This design was run with modified .lib files in place of the original ASAP7 PDK's. Gate delays, capacitances and power were changed (see the excerpt below), so these are not the results of the original ASAP7. The PDK's .lef, .gds and wire RC files are unchanged.

$ cat src/rtl/axil_reg_responder.sv
// AXI-Lite subordinate exposing NUM_REGS byte-strobed registers, also driven out in parallel.
// One outstanding write and one outstanding read; the two paths run independently.
module axil_reg_responder #(
    parameter int unsigned ADDR_WIDTH = 4,
    parameter int unsigned DATA_WIDTH = 32,
    parameter int unsigned NUM_REGS   = 4
) (
    input  logic                           clk,
    input  logic                           reset,
    input  logic [ADDR_WIDTH-1:0]          awaddr,
    input  logic                           awvalid,
    output logic                           awready,
    input  logic [DATA_WIDTH-1:0]          wdata,
    input  logic [DATA_WIDTH/8-1:0]        wstrb,
    input  logic                           wvalid,
    output logic                           wready,
    output logic [1:0]                     bresp,
    output logic                           bvalid,
    input  logic                           bready,
    input  logic [ADDR_WIDTH-1:0]          araddr,
    input  logic                           arvalid,
    output logic                           arready,
    output logic [DATA_WIDTH-1:0]          rdata,
    output logic [1:0]                     rresp,
    output logic                           rvalid,
    input  logic                           rready,
    output logic [NUM_REGS*DATA_WIDTH-1:0] regs_out
);

    localparam int unsigned STRB_WIDTH = DATA_WIDTH / 8;
    localparam int unsigned LSB        = $clog2(STRB_WIDTH);
    localparam int unsigned IW         = $clog2(NUM_REGS);
    localparam logic [1:0]  RESP_OKAY  = 2'b00;
    localparam logic [1:0]  RESP_SLVERR = 2'b10;

    typedef enum logic {W_IDLE, W_RESP}  w_state_e;
    typedef enum logic {R_IDLE, R_VALID} r_state_e;

    w_state_e                               w_state_q, w_state_d;
    r_state_e                               r_state_q, r_state_d;
    logic                                   reset_hold_q;
    logic [NUM_REGS-1:0][DATA_WIDTH-1:0]    regs_q, regs_d;
    logic [1:0]                             bresp_q, bresp_d;
    logic [DATA_WIDTH-1:0]                  rdata_q, rdata_d;
    logic [1:0]                             rresp_q, rresp_d;

    logic                                   aw_in_range_c, ar_in_range_c;
    logic [IW-1:0]                          aw_idx_c, ar_idx_c;
    logic                                   aw_hs_c, ar_hs_c;

    // Address decode: low LSB bits ignored, anything above the register window is out of range.
    assign aw_idx_c      = awaddr[LSB +: IW];
    assign ar_idx_c      = araddr[LSB +: IW];
    assign aw_in_range_c = (awaddr >> (LSB + IW)) == '0;
    assign ar_in_range_c = (araddr >> (LSB + IW)) == '0;

    // AW and W are only ever accepted together.
    assign awready = (w_state_q == W_IDLE) && awvalid && wvalid && !reset_hold_q;
    assign wready  = awready;
    assign arready = (r_state_q == R_IDLE) && !reset_hold_q;
    assign aw_hs_c = awready;
    assign ar_hs_c = arready && arvalid;

    assign bvalid   = (w_state_q == W_RESP);
    assign bresp    = bresp_q;
    assign rvalid   = (r_state_q == R_VALID);
    assign rdata    = rdata_q;
    assign rresp    = rresp_q;
    assign regs_out = regs_q;

    // Keeps the bus closed for the first edge after reset is released.
    always_ff @(posedge clk or posedge reset) begin
        if (reset) reset_hold_q <= 1'b1;
        else       reset_hold_q <= 1'b0;
    end

    always_ff @(posedge clk or posedge reset) begin
        if (reset) begin
            w_state_q <= W_IDLE;
            r_state_q <= R_IDLE;
            regs_q    <= '0;
            bresp_q   <= RESP_OKAY;
            rdata_q   <= '0;
            rresp_q   <= RESP_OKAY;
        end else begin
            w_state_q <= w_state_d;
            r_state_q <= r_state_d;
            regs_q    <= regs_d;
            bresp_q   <= bresp_d;
            rdata_q   <= rdata_d;
            rresp_q   <= rresp_d;
        end
    end

    always_comb begin
        w_state_d = w_state_q;
        bresp_d   = bresp_q;
        regs_d    = regs_q;
        case (w_state_q)
            W_IDLE: begin
                if (aw_hs_c) begin
                    w_state_d = W_RESP;
                    if (aw_in_range_c) begin
                        bresp_d = RESP_OKAY;
                        for (int unsigned b = 0; b < STRB_WIDTH; b++) begin
                            if (wstrb[b]) regs_d[aw_idx_c][b*8 +: 8] = wdata[b*8 +: 8];
                        end
                    end else begin
                        bresp_d = RESP_SLVERR;
                    end
                end
            end
            W_RESP: begin
                if (bready) w_state_d = W_IDLE;
            end
            default: w_state_d = W_IDLE;
        endcase
    end

    // Read data comes from regs_q, so a same-edge write is not visible yet.
    always_comb begin
        r_state_d = r_state_q;
        rdata_d   = rdata_q;
        rresp_d   = rresp_q;
        case (r_state_q)
            R_IDLE: begin
                if (ar_hs_c) begin
                    r_state_d = R_VALID;
                    if (ar_in_range_c) begin
                        rdata_d = regs_q[ar_idx_c];
                        rresp_d = RESP_OKAY;
                    end else begin
                        rdata_d = '0;
                        rresp_d = RESP_SLVERR;
                    end
                end
            end
            R_VALID: begin
                if (rready) r_state_d = R_IDLE;
            end
            default: r_state_d = R_IDLE;
        endcase
    end

endmodule

$ cat config.mk
export PLATFORM = asap7
export DESIGN_NAME = axil_reg_responder
export DESIGN_NICKNAME = d
export VERILOG_FILES = /design/src/rtl/axil_reg_responder.sv
export SDC_FILE = /design/constraint.sdc
export NUM_CORES = 1
export LEC_CHECK = 0
export ABC_AREA = 1
export BC_NLDM_LIB_FILES = /design/modified/asap7sc7p5t_AO_RVT_FF_nldm_211120.lib /design/modified/asap7sc7p5t_INVBUF_RVT_FF_nldm_220122.lib /design/modified/asap7sc7p5t_OA_RVT_FF_nldm_211120.lib /design/modified/asap7sc7p5t_SIMPLE_RVT_FF_nldm_211120.lib /design/modified/asap7sc7p5t_SEQ_RVT_FF_nldm_220123.lib
export BUFFER_PORTS_ARGS = -buffer_cell BUFx2_ASAP7_75t_R
export CAP_MARGIN = 20
export CORE_MARGIN = 1
export CORE_UTILIZATION = 57
export CORNER = BC
export DETAILED_ROUTE_END_ITERATION = 10
export PLACE_DENSITY = 0.83
export SKIP_LAST_GASP = 1
export SYNTH_ARGS = -nofsm -noshare
export SYNTH_HDL_FRONTEND = slang
export SYNTH_SLANG_ARGS = --single-unit
$ cat constraint.sdc
# times in ps, capacitances in fF
create_clock -name clk -period 390 [get_ports clk]
set_input_delay 0 -clock clk [delete_from_list [all_inputs] [get_ports clk]]
set_output_delay 0 -clock clk [all_outputs]
set_load 3 [all_outputs]
$ cat asap7_excerpts/config.mk
# Some lines of asap7/config.mk
# The design's config.mk overrides what is set with ?=.
export DONT_USE_CELLS          = *x1p*_ASAP7* *xp*_ASAP7*
export DONT_USE_CELLS          += SDF* ICG*
export MIN_ROUTING_LAYER       ?= M2
export MIN_CLK_ROUTING_LAYER   ?= M4
export MAX_ROUTING_LAYER       ?= M7
$ cat asap7_excerpts/tech.lef
# Some lines of asap7/lef/asap7_tech_1x_201209.lef
LAYER M1
  TYPE ROUTING ;
  DIRECTION VERTICAL ;
  PITCH 0.036 ;
  WIDTH 0.018 ;
END M1
LAYER M2
  TYPE ROUTING ;
  DIRECTION HORIZONTAL ;
  WIDTH 0.018 ;
  PITCH 0.045 0.036 ;
END M2
LAYER M3
  TYPE ROUTING ;
  DIRECTION VERTICAL ;
  PITCH 0.036 ;
  WIDTH 0.018 ;
END M3
LAYER M4
  TYPE ROUTING ;
  DIRECTION HORIZONTAL ;
  PITCH 0.048 ;
  WIDTH 0.024 ;
END M4
LAYER M5
  TYPE ROUTING ;
  DIRECTION VERTICAL ;
  PITCH 0.048 ;
  WIDTH 0.024 ;
END M5
LAYER M6
  TYPE ROUTING ;
  DIRECTION HORIZONTAL ;
  PITCH 0.064 ;
  WIDTH 0.032 ;
END M6
LAYER M7
  TYPE ROUTING ;
  DIRECTION VERTICAL ;
  PITCH 0.064 ;
  WIDTH 0.032 ;
  TYPE ROUTING ;
  DIRECTION VERTICAL ;
END M7
# Some lines of asap7/lef/asap7sc7p5t_28_R_1x_220121a.lef
SITE asap7sc7p5t
  CLASS CORE ;
  SIZE 0.054 BY 0.270 ;
END asap7sc7p5t
$ cat asap7_excerpts/setRC.tcl
# Some lines of asap7/setRC.tcl
# kohm/um and fF/um, for estimates until the routed wires are extracted.
set_layer_rc -layer M2 -resistance 4.62311E-02 -capacitance 1.84542E-01
set_layer_rc -layer M3 -resistance 3.63251E-02 -capacitance 1.53955E-01
set_layer_rc -layer M4 -resistance 2.03083E-02 -capacitance 1.89434E-01
set_layer_rc -layer M5 -resistance 1.93005E-02 -capacitance 1.71593E-01
set_layer_rc -layer M6 -resistance 1.18619E-02 -capacitance 1.76146E-01
set_layer_rc -layer M7 -resistance 1.25311E-02 -capacitance 1.47030E-01
set_wire_rc -signal -resistance 3.23151E-02 -capacitance 1.73323E-01
set_wire_rc -clock -resistance 5.13971E-02 -capacitance 1.44549E-01
$ cat asap7_excerpts/modified/cells.lib
/* modified .lib: these are not the original PDK's values */
/* Excerpt of the modified library that the flow read. Cells: for some kinds of gate, the type with
   the most instances after synthesis (run 1). Some cells of the worst setup path after layout (run
   1) are included. Delay tables are given for some arcs of that path, cut to the rows and columns
   near its slews and loads. The other tables are samples, cut to their first index points. Units
   and nominal conditions, the same in each file, are given once. Everything else is left out. */
/* /design/modified/asap7sc7p5t_AO_RVT_FF_nldm_211120.lib (modified) */
library (asap7sc7p5t_AO_RVT_FF_nldm_211120) {
  delay_model : table_lookup;
  capacitive_load_unit (1,ff);
  leakage_power_unit : "1pW";
  time_unit : "1ps";
  voltage_unit : "1V";
  nom_voltage : 0.77;
  lu_table_template (delay_template_7x7_x1) {
    variable_1 : input_net_transition;
    variable_2 : total_output_net_capacitance;
  }
  cell (AOI21x1_ASAP7_75t_R) {
    area : 0.11664;
    leakage_power () {
      value : 150.274;
    }
    pin (Y) {
      direction : output;
      function : "(!A1 * !B) + (!A2 * !B)";
      timing () {
        related_pin : "A2";
        timing_sense : negative_unate;
        timing_type : combinational;
        cell_rise (delay_template_7x7_x1) {
          index_1 ("20, 40, 80");
          index_2 ("0.72, 1.44");
          values ( \
            "9.10267, 10.978", \
            "11.3407, 13.6126", \
            "14.622, 17.4975" \
          );
        }
      }
    }
    pin (A1) {
      direction : input;
      capacitance : 1.30178;
    }
    pin (A2) {
      direction : input;
      capacitance : 1.14426;
    }
    pin (B) {
      direction : input;
      capacitance : 1.3037;
    }
  }
}
/* /design/modified/asap7sc7p5t_INVBUF_RVT_FF_nldm_220122.lib (modified) */
library (asap7sc7p5t_INVBUF_RVT_FF_nldm_211120) {
  lu_table_template (delay_template_7x7_x1) {
    variable_1 : input_net_transition;
    variable_2 : total_output_net_capacitance;
  }
  cell (BUFx2_ASAP7_75t_R) {
    area : 0.0729;
    leakage_power () {
      value : 80.0203;
    }
    pin (Y) {
      direction : output;
      function : "A";
      timing () {
        related_pin : "A";
        timing_sense : positive_unate;
        timing_type : combinational;
        cell_rise (delay_template_7x7_x1) {
          index_1 ("5, 10, 20, 40");
          index_2 ("1.44, 2.88, 5.76, 11.52, 23.04");
          values ( \
            "10.6514, 12.571, 15.9749, 22.4157, 35.0773", \
            "11.9312, 13.846, 17.252, 23.6916, 36.3497", \
            "14.1994, 16.1022, 19.4995, 25.9382, 38.6053", \
            "17.2787, 19.2427, 22.6513, 29.1514, 41.824" \
          );
        }
      }
    }
    pin (A) {
      direction : input;
      capacitance : 0.859793;
    }
  }
  cell (INVx1_ASAP7_75t_R) {
    area : 0.04374;
    leakage_power () {
      value : 29.0284;
    }
    pin (Y) {
      direction : output;
      function : "!A";
      timing () {
        related_pin : "A";
        timing_sense : negative_unate;
        timing_type : combinational;
        cell_rise (delay_template_7x7_x1) {
          index_1 ("5, 10, 20");
          index_2 ("0.72, 1.44, 2.88");
          values ( \
            "2.98587, 4.12121, 6.34439", \
            "3.83558, 5.088, 7.30116", \
            "5.03808, 6.70167, 9.32309" \
          );
        }
      }
    }
    pin (A) {
      direction : input;
      capacitance : 0.704227;
    }
  }
}
/* /design/modified/asap7sc7p5t_OA_RVT_FF_nldm_211120.lib (modified) */
library (asap7sc7p5t_OA_RVT_FF_nldm_211120) {
  lu_table_template (delay_template_7x7_x1) {
    variable_1 : input_net_transition;
    variable_2 : total_output_net_capacitance;
  }
  power_lut_template (power_template_7x7_x1) {
    variable_1 : input_transition_time;
    variable_2 : total_output_net_capacitance;
  }
  cell (OAI21x1_ASAP7_75t_R) {
    area : 0.11664;
    leakage_power () {
      value : 146.519;
    }
    pin (Y) {
      direction : output;
      function : "(!A1 * !A2) + (!B)";
      timing () {
        related_pin : "A1";
        timing_sense : negative_unate;
        timing_type : combinational;
        cell_rise (delay_template_7x7_x1) {
          index_1 ("5, 10, 20");
          index_2 ("0.72, 1.44, 2.88");
          values ( \
            "6.328, 7.91823, 10.995", \
            "7.5775, 9.14278, 12.229", \
            "9.66278, 11.5988, 14.9047" \
          );
        }
      }
      internal_power () {
        related_pin : "B";
        when : "(!A1 * A2)";
        rise_power (power_template_7x7_x1) {
          index_1 ("5, 10");
          index_2 ("0.72, 1.44, 2.88");
          values ( \
            "0.681463, 0.69464, 0.712967", \
            "0.665676, 0.673628, 0.690428" \
          );
        }
      }
    }
    pin (A1) {
      direction : input;
      capacitance : 1.27639;
    }
    pin (A2) {
      direction : input;
      capacitance : 1.11129;
    }
    pin (B) {
      direction : input;
      capacitance : 1.42026;
    }
  }
}
/* /design/modified/asap7sc7p5t_SIMPLE_RVT_FF_nldm_211120.lib (modified) */
library (asap7sc7p5t_SIMPLE_RVT_FF_nldm_250407) {
  lu_table_template (delay_template_7x7) {
    variable_1 : input_net_transition;
    variable_2 : total_output_net_capacitance;
  }
  power_lut_template (power_template_7x7) {
    variable_1 : input_transition_time;
    variable_2 : total_output_net_capacitance;
  }
  cell (AND2x2_ASAP7_75t_R) {
    area : 0.08748;
    cell_leakage_power : 112.409;
    leakage_power () {
      value : 112.409;
    }
    pin (Y) {
      direction : output;
      function : "(A * B)";
      timing () {
        related_pin : "A";
        timing_sense : positive_unate;
        timing_type : combinational;
        cell_rise (delay_template_7x7) {
          index_1 ("10, 20");
          index_2 ("2.88, 5.76, 11.52");
          values ( \
            "9.98036, 12.3588, 16.7148", \
            "10.9481, 13.3336, 17.6956" \
          );
        }
      }
      internal_power () {
        related_pin : "B";
        rise_power (power_template_7x7) {
          index_1 ("5, 10, 20");
          index_2 ("1.44, 2.88, 5.76");
          values ( \
            "1.06833, 1.104, 1.13834", \
            "1.05217, 1.08336, 1.12117", \
            "1.03184, 1.05113, 1.09163" \
          );
        }
      }
    }
    pin (A) {
      direction : input;
      capacitance : 0.559872;
    }
    pin (B) {
      direction : input;
      capacitance : 0.571241;
    }
  }
  cell (NAND2x1_ASAP7_75t_R) {
    area : 0.08748;
    cell_leakage_power : 87.6274;
    leakage_power () {
      value : 87.6274;
    }
    pin (Y) {
      direction : output;
      function : "(!A) + (!B)";
    }
    pin (A) {
      direction : input;
      capacitance : 1.23004;
    }
    pin (B) {
      direction : input;
      capacitance : 1.23183;
    }
  }
  cell (NAND2x2_ASAP7_75t_R) {
    area : 0.1458;
    pin (Y) {
      direction : output;
      function : "(!A) + (!B)";
      timing () {
        related_pin : "B";
        timing_sense : negative_unate;
        timing_type : combinational;
        cell_fall (delay_template_7x7) {
          index_1 ("40, 80, 160");
          index_2 ("11.52, 23.04, 46.08");
          values ( \
            "24.5357, 36.5585, 59.0056", \
            "31.1278, 46.7492, 70.9312", \
            "38.9043, 59.6931, 91.0795" \
          );
        }
      }
    }
    pin (A) {
      direction : input;
      capacitance : 2.39296;
    }
    pin (B) {
      direction : input;
      capacitance : 2.53281;
    }
  }
  cell (TIEHIx1_ASAP7_75t_R) {
    area : 0.04374;
    cell_leakage_power : 0.761064;
    leakage_power () {
      value : 0.761064;
    }
    pin (H) {
      direction : output;
      function : "1";
    }
  }
}
/* /design/modified/asap7sc7p5t_SEQ_RVT_FF_nldm_220123.lib (modified) */
library (asap7sc7p5t_SEQ_RVT_FF_nldm_220123) {
  lu_table_template (delay_template_7x7) {
    variable_1 : input_net_transition;
    variable_2 : total_output_net_capacitance;
  }
  power_lut_template (passive_power_template_7x1) {
    variable_1 : input_transition_time;
  }
  cell (DFFASRHQNx1_ASAP7_75t_R) {
    area : 0.37908;
    leakage_power () {
      value : 316.514;
    }
    pin (QN) {
      direction : output;
      function : "IQN";
      timing () {
        related_pin : "CLK";
        timing_sense : non_unate;
        timing_type : rising_edge;
        cell_rise (delay_template_7x7) {
          index_1 ("10, 20, 40");
          index_2 ("0.72, 1.44, 2.88, 5.76");
          values ( \
            "22.3062, 24.3606, 27.7434, 33.3555", \
            "23.8767, 25.9313, 29.3138, 34.9277", \
            "26.1622, 28.2088, 31.5923, 37.2057" \
          );
        }
      }
    }
    pin (CLK) {
      direction : input;
      capacitance : 0.654098;
      internal_power () {
        when : "(!D * !RESETN * !SETN * !QN)";
        rise_power (passive_power_template_7x1) {
          index_1 ("5, 10, 20");
          values ( \
            "0.45492, 0.448338, 0.441962" \
          );
        }
      }
    }
    pin (D) {
      direction : input;
      capacitance : 0.810458;
    }
    pin (RESETN) {
      direction : input;
      capacitance : 1.04378;
    }
    pin (SETN) {
      direction : input;
      capacitance : 1.5138;
    }
    ff (IQN,IQNN) {
      clear : "!SETN";
      clocked_on : "CLK";
      next_state : "!D";
      preset : "!RESETN";
    }
  }
}
The following results are with the modified .lib, not the original.
; ---- Use of the excerpt's cells after synthesis (run 1)
[synth_cells_by_type]
columns = cell, n, total_area_um2
row1 = INVx1, 308, 13.472
row2 = AND2x2, 194, 16.971
row3 = DFFASRHQNx1, 163, 61.790
row4 = OAI21x1, 145, 16.913
row5 = AOI21x1, 112, 13.064
row6 = BUFx2, 34, 2.479
row7 = NAND2x1, 32, 2.799
row8 = NAND2x2, 2, 0.292
row9 = TIEHIx1, 1, 0.044
row10 = other types (13), 197, 20.018
row11 = all cells, 1188, 147.841

; ---- Cell delays on the worst setup path of the routed design (run 1)
; With extracted wires. A load is pins plus wire; the timer also models wire resistance, so a delay can differ from the table's value at that load.
[layout_launch]
path_type = register to register
launch_clk_at_ps = 62.6
[layout_path_arcs]
columns = cell, arc, edge_in_out, input_wire_delay_ps, in_slew_ps, output_load_fF, cell_delay_ps, t_out_ps
row1 = DFFASRHQNx1, CLK to QN, rise to rise, 0.0, 13.3, 2.01, 26.2, 88.7
row2 = AND2x2, A to Y, rise to rise, 0.1, 12.9, 5.76, 11.9, 100.8
row3 = AND2x4, B to Y, rise to rise, 1.6, 13.2, 19.47, 13.0, 115.4
row4 = BUFx2, A to Y, rise to rise, 2.6, 21.8, 20.76, 33.9, 151.8
row5 = NAND2x2, B to Y, rise to fall, 4.7, 59.6, 11.68, 27.5, 184.0
row6 = AOI21x1, A2 to Y, fall to rise, 1.0, 39.4, 1.15, 12.6, 197.6
row7 = BUFx2, A to Y, rise to rise, 0.1, 14.6, 0.93, 12.3, 210.0
[layout_capture]
t_arrival_ps = 210.1
required_time_ps = 440.9
slack_ps = 230.8

The following results are with the modified .lib, not the original.
==> results.json, run 1 <==
{
  "status": "completed",
  "grt_first_pass_wirelength_um": 6131,
  "areaGrowthSynthToFinish_pct": 31.38,
  "crit_chain": "AND2x2 > AND2x4 > BUFx2 > NAND2x2 > AOI21x1 > BUFx2",
  "post_cts_resized": 0,
  "postLayoutSetupSlackWorst_ps": 230.8,
  "cts_inserted_buffers": 17,
  "final_antenna_net_count": 0,
  "p_comb_share_pct": 35.3,
  "largest_fanout_on_the_critical_path": 22,
  "clk_transition_reported_paths_ps": 13,
  "post-route-drc-count": 0,
  "wl_m2_um": 1192,
  "power.share.clock_pct": 24.2,
  "syn_area_per_cell_um2": 0.1244,
  "cts_sinks": 163,
  "ctsHoldBuffers": 282,
  "grt_setup_unrepaired": "false",
  "dr_wl_m4_um": 563,
  "path_class": "reg -> reg",
  "fraction_of_layout_cells_with_a_size_suffix_above_1_pct": 41.46,
  "sequentialPowerShare_pct": 40.5,
  "layout_worst_path_cycle_share_pct": 40.82,
  "vdd_ir_drop_max_v": 0.005867,
  "root_buffer": "BUFx4_ASAP7_75t_R",
  "synthDominantAreaCellType": "DFFASRHQNx1_ASAP7_75t_R",
  "area_of_the_core_um2": 255.5,
  "fmax_mhz": 6281,
  "dr_wl_m3_um": 2065,
  "layout.cells.non_filler": 1932,
  "cts_max_path_buffers": 2,
  "num_antenna_cells": 0,
  "grt_max_degree": 53,
  "leakagePower_uw": 0.1424,
  "transition_time_at_the_pin_with_the_least_slew_margin_ps": 126.8,
  "total_power_divided_by_cell_area_nw_per_um2": 14790,
  "place_ws_ps": 259.5,
  "fin_worst_hold_slack_ps": 1.268,
  "ys_top_cells_by_area": "DFFASRHQNx1_ASAP7_75t_R (42%), AND2x2_ASAP7_75t_R (11%), OAI21x1_ASAP7_75t_R (11%)",
  "place.detailed.instances": 1619,
  "finalMaxSlewViolations": 0,
  "cts_setup_buffers": 0,
  "avgViaCountPerCell": 6.485,
  "dp.final_hpwl_um": 2316,
  "synth_unique_cells": 22,
  "maxCapViolCount": 0,
  "timing.critical_path.arrival_ps": 210,
  "synth_sequential_area_ratio_pct": 41.79,
  "io_pins": 220,
  "groute.usage.overall_pct": 14.73,
  "fin_setup_tns_ps": 0,
  "synth_seq_cells": 163,
  "crit_path_frequent_cell": "BUFx2_ASAP7_75t_R",
  "synth_largest_type_area_fraction_pct": 41.79,
  "io_buffers": 211,
  "total_switching_power_uw": 936.1,
  "dieWidth_um": 18.10,
  "totalWireLength_um": 3974,
  "finalSetupViolCount": 0,
  "first_iter_violations": 221,
  "switching_share_pct": 32.58,
  "cp_slowest_cell": "BUFx2_ASAP7_75t_R",
  "start_kind": "register",
  "crit_family": "simple AND/OR/NAND/NOR gates",
  "drt_wl_cell_um": 2.057,
  "nNetsFinal": 1853,
  "worst-endpoint-required_ps": 441,
  "tritoncts": "built",
  "p_int_uw": 1937,
  "top_layer_used": "M5",
  "critical_path.endpoint_type": "register",
  "yosysWarningCount": 1,
  "clock_tree.htree_level_count": 4,
  "holdCritPathClass": "in -> reg",
  "vias_after_detailed_routing": 12529,
  "clk_latency_worst_skew_pair_ps": 63,
  "globalRouteOverflowTotal": 0,
  "row_count": 59,
  "synthesis.area_um2": 147.8,
  "placement.cell_area_um2": 168.0,
  "floorplan.initialDensity_pct": 57.87,
  "floorplan.die.height_um": 18.10,
  "postLayoutCellArea_um2": 194.2,
  "critical_path.n_buffers_inverters": 2,
  "synthCells": 1188,
  "routabilityCongestion": 0.5443,
  "grt_pass1_vias": 11826,
  "drt_pass1_iterations": 4,
  "finalCriticalPeriod_ps": 159.2,
  "hold_viol_final": 0,
  "clock-skew-final_ps": 5.805,
  "worst_path_largest_cell_delay_ps": 34,
  "dieArea_um2": 327.8,
  "worst_case_headroom_to_the_max_slew_limit_pct": 60.38
}
cells in the mapped netlist:
master                   count
AND3x4_ASAP7_75t_R           3
AND3x1_ASAP7_75t_R         132
NAND2x2_ASAP7_75t_R          2
AND3x2_ASAP7_75t_R           1
NAND2x1_ASAP7_75t_R         32
INVx1_ASAP7_75t_R          308
BUFx3_ASAP7_75t_R            9
DFFASRHQNx1_ASAP7_75t_R    163
TIELOx1_ASAP7_75t_R          1
AOI21x1_ASAP7_75t_R        112
AO21x1_ASAP7_75t_R           1
BUFx2_ASAP7_75t_R           34
TIEHIx1_ASAP7_75t_R          1
BUFx12f_ASAP7_75t_R          6
INVx3_ASAP7_75t_R            3
INVx2_ASAP7_75t_R            9
BUFx8_ASAP7_75t_R            2
BUFx6f_ASAP7_75t_R          15
BUFx4f_ASAP7_75t_R           7
AND2x4_ASAP7_75t_R           8
OAI21x1_ASAP7_75t_R        145
AND2x2_ASAP7_75t_R         194
metal layers:
layer | vias up | track usage [%]
M3 | 1151 | 32.50
M4 | 159 | 4.288
M1 | 4633 | -
M2 | 6586 | 31.24
M7 | - | 0
M6 | 0 | 0
M5 | 0 | 3.686
worst paths after layout:
check                                         start                        end  slack (ps)  depth (start not counted)
max                          reset_hold_q$_DFF_PP1_   regs_out[31]$_DFFE_PP0P_         231                          6
min                                       wdata[31]  regs_out[127]$_DFFE_PP0P_           1                          8
max reg2reg                  reset_hold_q$_DFF_PP1_   regs_out[31]$_DFFE_PP0P_         231                          6
min reg2reg                regs_out[25]$_DFFE_PP0P_   regs_out[25]$_DFFE_PP0P_          25                          1
max in group asynchronous                     reset    regs_out[7]$_DFFE_PP0P_         298                          8
min in group asynchronous                     reset       rdata[2]$_DFFE_PP0P_           7                          7
worst reg2reg max path: stages (launching register included):
cell and delay [ps]:
DFFASRHQNx1_ASAP7_75t_R 26, AND2x2_ASAP7_75t_R 12, AND2x4_ASAP7_75t_R 15, BUFx2_ASAP7_75t_R 36, NAND2x2_ASAP7_75t_R 32, AOI21x1_ASAP7_75t_R 14
BUFx2_ASAP7_75t_R 12
layout by cell type, fill, tap and decap left out, types with 8 or more instances in the layout:
master                     n
AND2x4_ASAP7_75t_R         8
BUFx10_ASAP7_75t_R        16
INVx1_ASAP7_75t_R        309
OAI21x1_ASAP7_75t_R      145
NAND2x1_ASAP7_75t_R       32
TIEHIx1_ASAP7_75t_R      163
AND2x2_ASAP7_75t_R       194
AND3x1_ASAP7_75t_R       132
INVx2_ASAP7_75t_R         10
AOI21x1_ASAP7_75t_R      112
BUFx2_ASAP7_75t_R        493
DFFASRHQNx1_ASAP7_75t_R  163
final cells by class:
type | count | area, um^2
multi-input cells | 630 | 63.55
flip-flops and latches | 163 | 61.79
fillers | 1096 | 61.25
repair buffers | 502 | 38.19
inverters | 320 | 14.23
tie cells | 168 | 7.348
clock buffers | 19 | 4.243
well taps | 118 | 3.441
clock inverters | 12 | 1.443
registers in the layout, summed over array words and instances, names as in the netlist:
signal	count
rvalid	1
bvalid	1
reset_hold_q	1
regs_out	128
rdata	32
cells by family (layout without fill, tap and decap cells):
group           count (synthesis)  after routing  synth area share, %
flops                         163            163                41.79
simple gates                  372            372                22.65
buf+inv                       393            853                15.16
compound gates                258            258                20.34
other cells                     2            168              0.05917
metrics by stage:
step | total power [uW] | utilization [%]
floorplan | 1893 | -
global placement | 2092 | 65.07
detailed placement | 2104 | 65.75
CTS | 2857 | 76.03
global route | 2928 | 76.03
finish | 2873 | 76.03
power groups by stage:
stage	Sequential (uW)	Combinational, uW	Clock, uW
2_1_floorplan	1170	720	0
3_3_place_gp	1180	914	0
3_5_place_dp	1180	925	0
4_1_cts	1160	1000	691
5_1_grt	1170	1050	712
6_report	1160	1010	696
No activity file was read; power rests on OpenSTA's default activity.
==> inputs of run 2 (changes only) <==
--- a/config.mk
+++ b/config.mk
@@ -5,15 +5,15 @@
 export SDC_FILE = /design/constraint.sdc
 export NUM_CORES = 1
 export LEC_CHECK = 0
-export ABC_AREA = 1
+export ABC_AREA = 0
 export BC_NLDM_LIB_FILES = /design/modified/asap7sc7p5t_AO_RVT_FF_nldm_211120.lib /design/modified/asap7sc7p5t_INVBUF_RVT_FF_nldm_220122.lib /design/modified/asap7sc7p5t_OA_RVT_FF_nldm_211120.lib /design/modified/asap7sc7p5t_SIMPLE_RVT_FF_nldm_211120.lib /design/modified/asap7sc7p5t_SEQ_RVT_FF_nldm_220123.lib
 export BUFFER_PORTS_ARGS = -buffer_cell BUFx2_ASAP7_75t_R
 export CAP_MARGIN = 20
 export CORE_MARGIN = 1
-export CORE_UTILIZATION = 57
+export CORE_UTILIZATION = 55
 export CORNER = BC
 export DETAILED_ROUTE_END_ITERATION = 10
-export PLACE_DENSITY = 0.83
+export PLACE_DENSITY = 0.82
 export SKIP_LAST_GASP = 1
 export SYNTH_ARGS = -nofsm -noshare
 export SYNTH_HDL_FRONTEND = slang
==> constraint.sdc (replaced) <==
# times in ps, capacitances in fF
create_clock -name clk -period 150 [get_ports clk]
set_input_delay 0 -clock clk [delete_from_list [all_inputs] [get_ports clk]]
set_output_delay 0 -clock clk [all_outputs]
set_load 3 [all_outputs]
The following results are with the modified .lib, not the original.
==> results.json, run 2 <==
{
  "synthesis.area_um2": 122.4,
  "clk_transition_reported_paths_ps": 13,
  "layout.cells.non_filler": 1609,
  "worst-endpoint-required_ps": 200,
  "tritoncts": "built",
  "path_class": "reg -> reg",
  "groute.usage.overall_pct": 14.98,
  "leakagePower_uw": 0.1108,
  "fin_setup_tns_ps": 0,
  "total_power_divided_by_cell_area_nw_per_um2": 44730,
  "vdd_ir_drop_max_v": 0.01561,
  "routabilityCongestion": 0.5821,
  "nNetsFinal": 1539,
  "synth_seq_cells": 163,
  "post-route-drc-count": 0,
  "synth-compound-area-share_pct": 25.52,
  "drt_pass1_iterations": 4,
  "worst_path_largest_cell_delay_ps": 39,
  "floorplan.initialDensity_pct": 56.51,
  "io_buffers": 211,
  "synth.top_cells.by_count": "INVx1_ASAP7_75t_R (194), DFFASRHQNx1_ASAP7_75t_R (163), AO21x1_ASAP7_75t_R (113)",
  "synth_top_flop_cell": "DFFASRHQNx1_ASAP7_75t_R",
  "row_count": 54,
  "mostFrequentLayoutCell": "BUFx2_ASAP7_75t_R",
  "synth_unique_cells": 23,
  "grt_setup_unrepaired": "false",
  "yosysWarningCount": 1,
  "synthSimpleGateAreaFrac_pct": 12.71,
  "fraction_of_layout_cells_with_a_size_suffix_above_1_pct": 42.97,
  "cts_max_path_buffers": 2,
  "ys_top_cells_by_area": "DFFASRHQNx1_ASAP7_75t_R (51%), AO21x1_ASAP7_75t_R (8.1%), INVx1_ASAP7_75t_R (6.9%)",
  "place.detailed.instances": 1332,
  "dieArea_um2": 286.1,
  "synth_sequential_area_ratio_pct": 50.50,
  "critical_path.endpoint_type": "register",
  "transition_time_at_the_pin_with_the_least_slew_margin_ps": 102.1,
  "cp_slowest_cell": "NAND2x1_ASAP7_75t_R",
  "crit_chain": "AND5x1 > NAND2x1 > OA21x2 > BUFx2",
  "finalSetupViolCount": 0,
  "final_antenna_net_count": 0,
  "grt_first_pass_wirelength_um": 5427,
  "dominant_combinational_cell_family_by_area_after_synthesis": "compound AO/OA/AOI/OAI gates",
  "avgViaCountPerCell": 7.030,
  "start_kind": "register",
  "area_of_the_core_um2": 216.5,
  "status": "completed",
  "cts_setup_buffers": 0,
  "cts_inserted_buffers": 17,
  "synthCells": 873,
  "areaGrowthSynthToFinish_pct": 40.16,
  "fmax_mhz": 6845,
  "root_buffer": "BUFx4_ASAP7_75t_R",
  "hold_viol_final": 0,
  "syn_area_per_cell_um2": 0.1402,
  "holdCritPathClass": "in -> reg",
  "maxCapViolCount": 0,
  "floorplan.die.height_um": 16.92,
  "finalCriticalPeriod_ps": 146.1,
  "finalMaxSlewViolations": 0,
  "most-common-layout-cells": "BUFx2_ASAP7_75t_R (455), INVx1_ASAP7_75t_R (195), DFFASRHQNx1_ASAP7_75t_R (163), TIEHIx1_ASAP7_75t_R (163), AO21x1_ASAP7_75t_R (113)",
  "drt_wl_cell_um": 2.203,
  "io_pins": 220,
  "post_synth_xor_area_fraction_pct": 0,
  "dieWidth_um": 16.92,
  "globalRouteOverflowTotal": 0,
  "layout_worst_path_cycle_share_pct": 97.39,
  "largest_fanout_on_the_critical_path": 10,
  "cts_sinks": 163,
  "placement.cell_area_um2": 147.6,
  "totalWireLength_um": 3545,
  "clk_latency_worst_skew_pair_ps": 61,
  "synthArstFlopShare_pct": 100.0,
  "max_ffs_per_register": 128,
  "post_synth_fa_ha_maj_area_fraction_pct": 0,
  "num_antenna_cells": 0,
  "dp.final_hpwl_um": 2262,
  "vias_after_detailed_routing": 11312,
  "first_iter_violations": 267,
  "grt_pass1_vias": 10472,
  "worst_case_headroom_to_the_max_slew_limit_pct": 68.09,
  "synth_largest_type_area_fraction_pct": 50.50,
  "clock_tree.htree_level_count": 4,
  "clock-skew-final_ps": 4.752,
  "yosys.cell_count.top_type": "INVx1_ASAP7_75t_R",
  "postLayoutCellArea_um2": 171.5,
  "grt_max_degree": 49,
  "timing.critical_path.arrival_ps": 196,
  "synthDominantAreaCellType": "DFFASRHQNx1_ASAP7_75t_R"
}
==> run 2: logic make-up after synthesis <==
| group | count (synthesis) |
|---|---|
| compound gates | 290 |
| simple gates | 158 |
| buf+inv | 260 |
| other cells | 2 |
| flops | 163 |
==> run 2: metal layers <==
| metal | GRT usage [%] | routed length (um) | vias to the layer above | share of wire (%) |
|---|---|---|---|---|
| M7 | 0 | 0 | - | 0 |
| M6 | 0 | 0 | 0 | 0 |
| M5 | 4.430 | 153 | 0 | 4.3 |
| M4 | 4.319 | 527 | 170 | 15 |
| M3 | 33.09 | 1881 | 1144 | 53 |
| M2 | 31.07 | 983 | 6013 | 28 |
| M1 | - | - | 3985 | - |
==> run 2: final timing paths <==
check / start / end / slack [ps] / cells after the start
hold / removal: awvalid / regs_out[7]$_DFFE_PP0P_ / 4 / 6
setup / recovery: reset_hold_q$_DFF_PP1_ / regs_out[117]$_DFFE_PP0P_ / 4 / 4
hold reg to reg: regs_out[61]$_DFFE_PP0P_ / regs_out[61]$_DFFE_PP0P_ / 27 / 1
setup reg to reg: reset_hold_q$_DFF_PP1_ / regs_out[117]$_DFFE_PP0P_ / 4 / 4
min in group asynchronous: reset / rdata[19]$_DFFE_PP0P_ / 8 / 7
max in group asynchronous: reset / regs_out[113]$_DFFE_PP0P_ / 101 / 7
==> run 2: critical path: cells and delay by family, from the launching register on <==
family,cells,cell delay [ps]
buffers and inverters,1,11
AOI/OAI and AO/OA,1,20
and+or+nand+nor,2,65
DFF,1,36
==> run 2: where the power goes <==
group	switching, uW	internal (uW)
registers	273	2690
logic	1330	1460
clock network	840	1080
total	2440	5230
==> run 2: final cells by class <==
cell class              instances  area (um^2)
inverters                     196        8.661
well taps                     108        3.149
repair buffers                494        37.75
clock buffers                  22        4.972
flip-flops and latches        163        61.79
tie cells                     168        7.348
clock inverters                10        1.021
multi-input cells             448        46.80
fillers                       972        45.02
==> run 2: per-stage QoR <==
stage	hold WS (ps)	util, %	setup slack, ps	power, uW
final	3.824	79.21	3.911	7670
after global routing	1.018	79.21	1.637	7811
after CTS	0.8013	79.20	5.542	7623
after detailed placement	17.13	68.18	18.97	5484
after global placement	17.09	68.18	20.82	5456
after floorplan	5.534	-	1.135	4791
==> run 2: timing repair <==
| item | 4_1_cts | 5_1_grt |
|---|---|---|
| endpoints found under the hold margin | 288 | 0 |
| gates resized for setup | 0 | 1 |
| endpoints found under the setup margin | 0 | 2 |
| hold buffers | 245 | 0 |
==> inputs of run 3 (changes only) <==
--- a/config.mk
+++ b/config.mk
@@ -13,7 +13,7 @@
 export CORE_UTILIZATION = 55
 export CORNER = BC
 export DETAILED_ROUTE_END_ITERATION = 10
-export PLACE_DENSITY = 0.82
+export PLACE_DENSITY = 0.91
 export SKIP_LAST_GASP = 1
 export SYNTH_ARGS = -nofsm -noshare
 export SYNTH_HDL_FRONTEND = slang
The following results are with the modified .lib, not the original.
==> results.json, run 3 (synthesis gave the netlist of run 2 again) <==
{
  "finalMaxSlewViolations": 0,
  "finalSetupViolCount": 0,
  "grt_first_pass_wirelength_um": 5783,
  "final_antenna_net_count": 0,
  "clk_latency_worst_skew_pair_ps": 62,
  "end_of_the_worst_hold_path": "rdata[12]$_DFFE_PP0P_",
  "mostFrequentLayoutCell": "BUFx2_ASAP7_75t_R",
  "critical_path.endpoint_type": "register",
  "worst-endpoint-required_ps": 201,
  "root_buffer": "BUFx4_ASAP7_75t_R",
  "num_antenna_cells": 0,
  "holdCritPathClass": "in -> reg",
  "fraction_of_layout_cells_with_a_size_suffix_above_1_pct": 42.59,
  "switching_share_pct": 31.97,
  "totalWireLength_um": 3814,
  "drt_wl_cell_um": 2.385,
  "floorplan.die.height_um": 16.92,
  "largest_fanout_on_the_critical_path": 26,
  "timing.critical_path.arrival_ps": 198,
  "start_kind": "register",
  "cts_inserted_buffers": 17,
  "routabilityCongestion": 0.5792,
  "vdd_ir_drop_max_v": 0.01583,
  "max_ffs_per_register": 128,
  "post_cts_resized": 0,
  "area_of_the_core_um2": 216.5,
  "p_int_uw": 5237,
  "cts_max_path_buffers": 2,
  "reg2reg_setup_slack_ps": 3,
  "avgViaCountPerCell": 7.293,
  "grt_max_degree": 52,
  "most-common-layout-cells": "BUFx2_ASAP7_75t_R (445), INVx1_ASAP7_75t_R (194), DFFASRHQNx1_ASAP7_75t_R (163), TIEHIx1_ASAP7_75t_R (163), AO21x1_ASAP7_75t_R (113)",
  "post-route-drc-count": 0,
  "worst_case_headroom_to_the_max_slew_limit_pct": 73.26,
  "dieWidth_um": 16.92,
  "clock_tree.htree_level_count": 4,
  "areaGrowthSynthToFinish_pct": 39.47,
  "globalRouteOverflowTotal": 0,
  "layout_worst_path_cycle_share_pct": 98.28,
  "postLayoutSetupSlackWorst_ps": 2.574,
  "total_power_divided_by_cell_area_nw_per_um2": 45110,
  "timing.hold.worst.start": "araddr[3]",
  "maxCapViolCount": 0,
  "hold_viol_final": 0,
  "cts_sinks": 163,
  "groute.usage.overall_pct": 16.11,
  "path_class": "reg -> reg",
  "sequentialPowerShare_pct": 38.6,
  "leakagePower_uw": 0.1105,
  "power.share.clock_pct": 25.5,
  "rr_endpoint": "regs_out[92]$_DFFE_PP0P_",
  "fin_worst_hold_slack_ps": 1.875,
  "drt_pass1_iterations": 4,
  "placement.cell_area_um2": 147.6,
  "finalCriticalPeriod_ps": 147.4,
  "grt_pass1_vias": 10884,
  "io_buffers": 211,
  "p_comb_share_pct": 35.9,
  "fin_setup_tns_ps": 0,
  "worstHoldPathCells": 4,
  "total_switching_power_uw": 2461,
  "io_pins": 220,
  "fmax_mhz": 6783,
  "row_count": 54,
  "status": "completed",
  "reg2reg_from": "reset_hold_q$_DFF_PP1_",
  "floorplan.initialDensity_pct": 56.51,
  "postLayoutCellArea_um2": 170.6,
  "dieArea_um2": 286.1,
  "place_ws_ps": 12.63,
  "clk_transition_reported_paths_ps": 13,
  "worst_r2r_path_depth": 7,
  "transition_time_at_the_pin_with_the_least_slew_margin_ps": 85.55,
  "dp.final_hpwl_um": 2301,
  "grt_setup_unrepaired": "false",
  "tritoncts": "built",
  "nFillCells": 853,
  "first_iter_violations": 269,
  "nNetsFinal": 1530,
  "vias_after_detailed_routing": 11661,
  "clock-skew-final_ps": 5.315
}
==> run 3: critical path: stages, from the launching register on <==
cell and delay, ps:
DFFASRHQNx1_ASAP7_75t_R 34, AND5x1_ASAP7_75t_R 20, BUFx2_ASAP7_75t_R 13, BUFx6f_ASAP7_75t_R 18, AND4x1_ASAP7_75t_R 14, BUFx2_ASAP7_75t_R 10, AO21x1_ASAP7_75t_R 10, BUFx2_ASAP7_75t_R 12
==> run 3: worst max-delay path by stage <==
stage,start,to
after floorplan,reset,reset_hold_q$_DFF_PP1_
after global placement,awaddr[3],regs_out[21]$_DFFE_PP0P_
after detailed placement,awaddr[3],regs_out[23]$_DFFE_PP0P_
after CTS,reset_hold_q$_DFF_PP1_,regs_out[67]$_DFFE_PP0P_
after global routing,bvalid$_DFF_PP0_,awready
final,reset_hold_q$_DFF_PP1_,regs_out[92]$_DFFE_PP0P_
==> run 3: cell type report <==
cell class	instances	area, um^2	area share, %
Tap cell	108	3.149	1.846
Inverter	196	8.661	5.075
Clock buffer	24	5.263	3.084
Timing Repair Buffer	485	36.99	21.68
Multi-Input combinational cell	448	46.79	27.42
Clock inverter	7	0.6561	0.3845
Sequential cell	163	61.79	36.21
Tie cell	168	7.348	4.306
==> run 3: metrics by stage <==
step                      std cells  total power (uW)  util (%)
after floorplan                1039              4791         -
after global placement         1333              5453     68.17
after detailed placement       1333              5491     68.17
after CTS                      1599              7633     78.81
after global routing           1599              7837     78.81
final                          1599              7698     78.81
==> run 3: metal layers <==
metal / part of all wire [%] / wire length [um] / global-route usage (%)
M2: 25 / 967 / 32.05
M3: 52 / 1996 / 35.52
M4: 16 / 628 / 4.843
M5: 5.8 / 220 / 6.145
M6: 0 / 0 / 0
M7: 0.026 / 1 / 0
==> run 3: power groups by stage <==
stage / registers, uW / clock network [uW] / logic (uW)
2_1_floorplan: 2980 / 0 / 1810
3_3_place_gp: 2990 / 0 / 2460
3_5_place_dp: 3000 / 0 / 2490
4_1_cts: 2960 / 1950 / 2720
5_1_grt: 2980 / 2010 / 2840
6_report: 2970 / 1960 / 2760
==> run 3: repair_timing <==
| action | in CTS | in global routing |
|---|---|---|
| hold endpoints to repair | 325 | 0 |
| endpoints found under the setup margin | 0 | 5 |
| hold buffers | 235 | 0 |
| setup buffers | 0 | 1 |
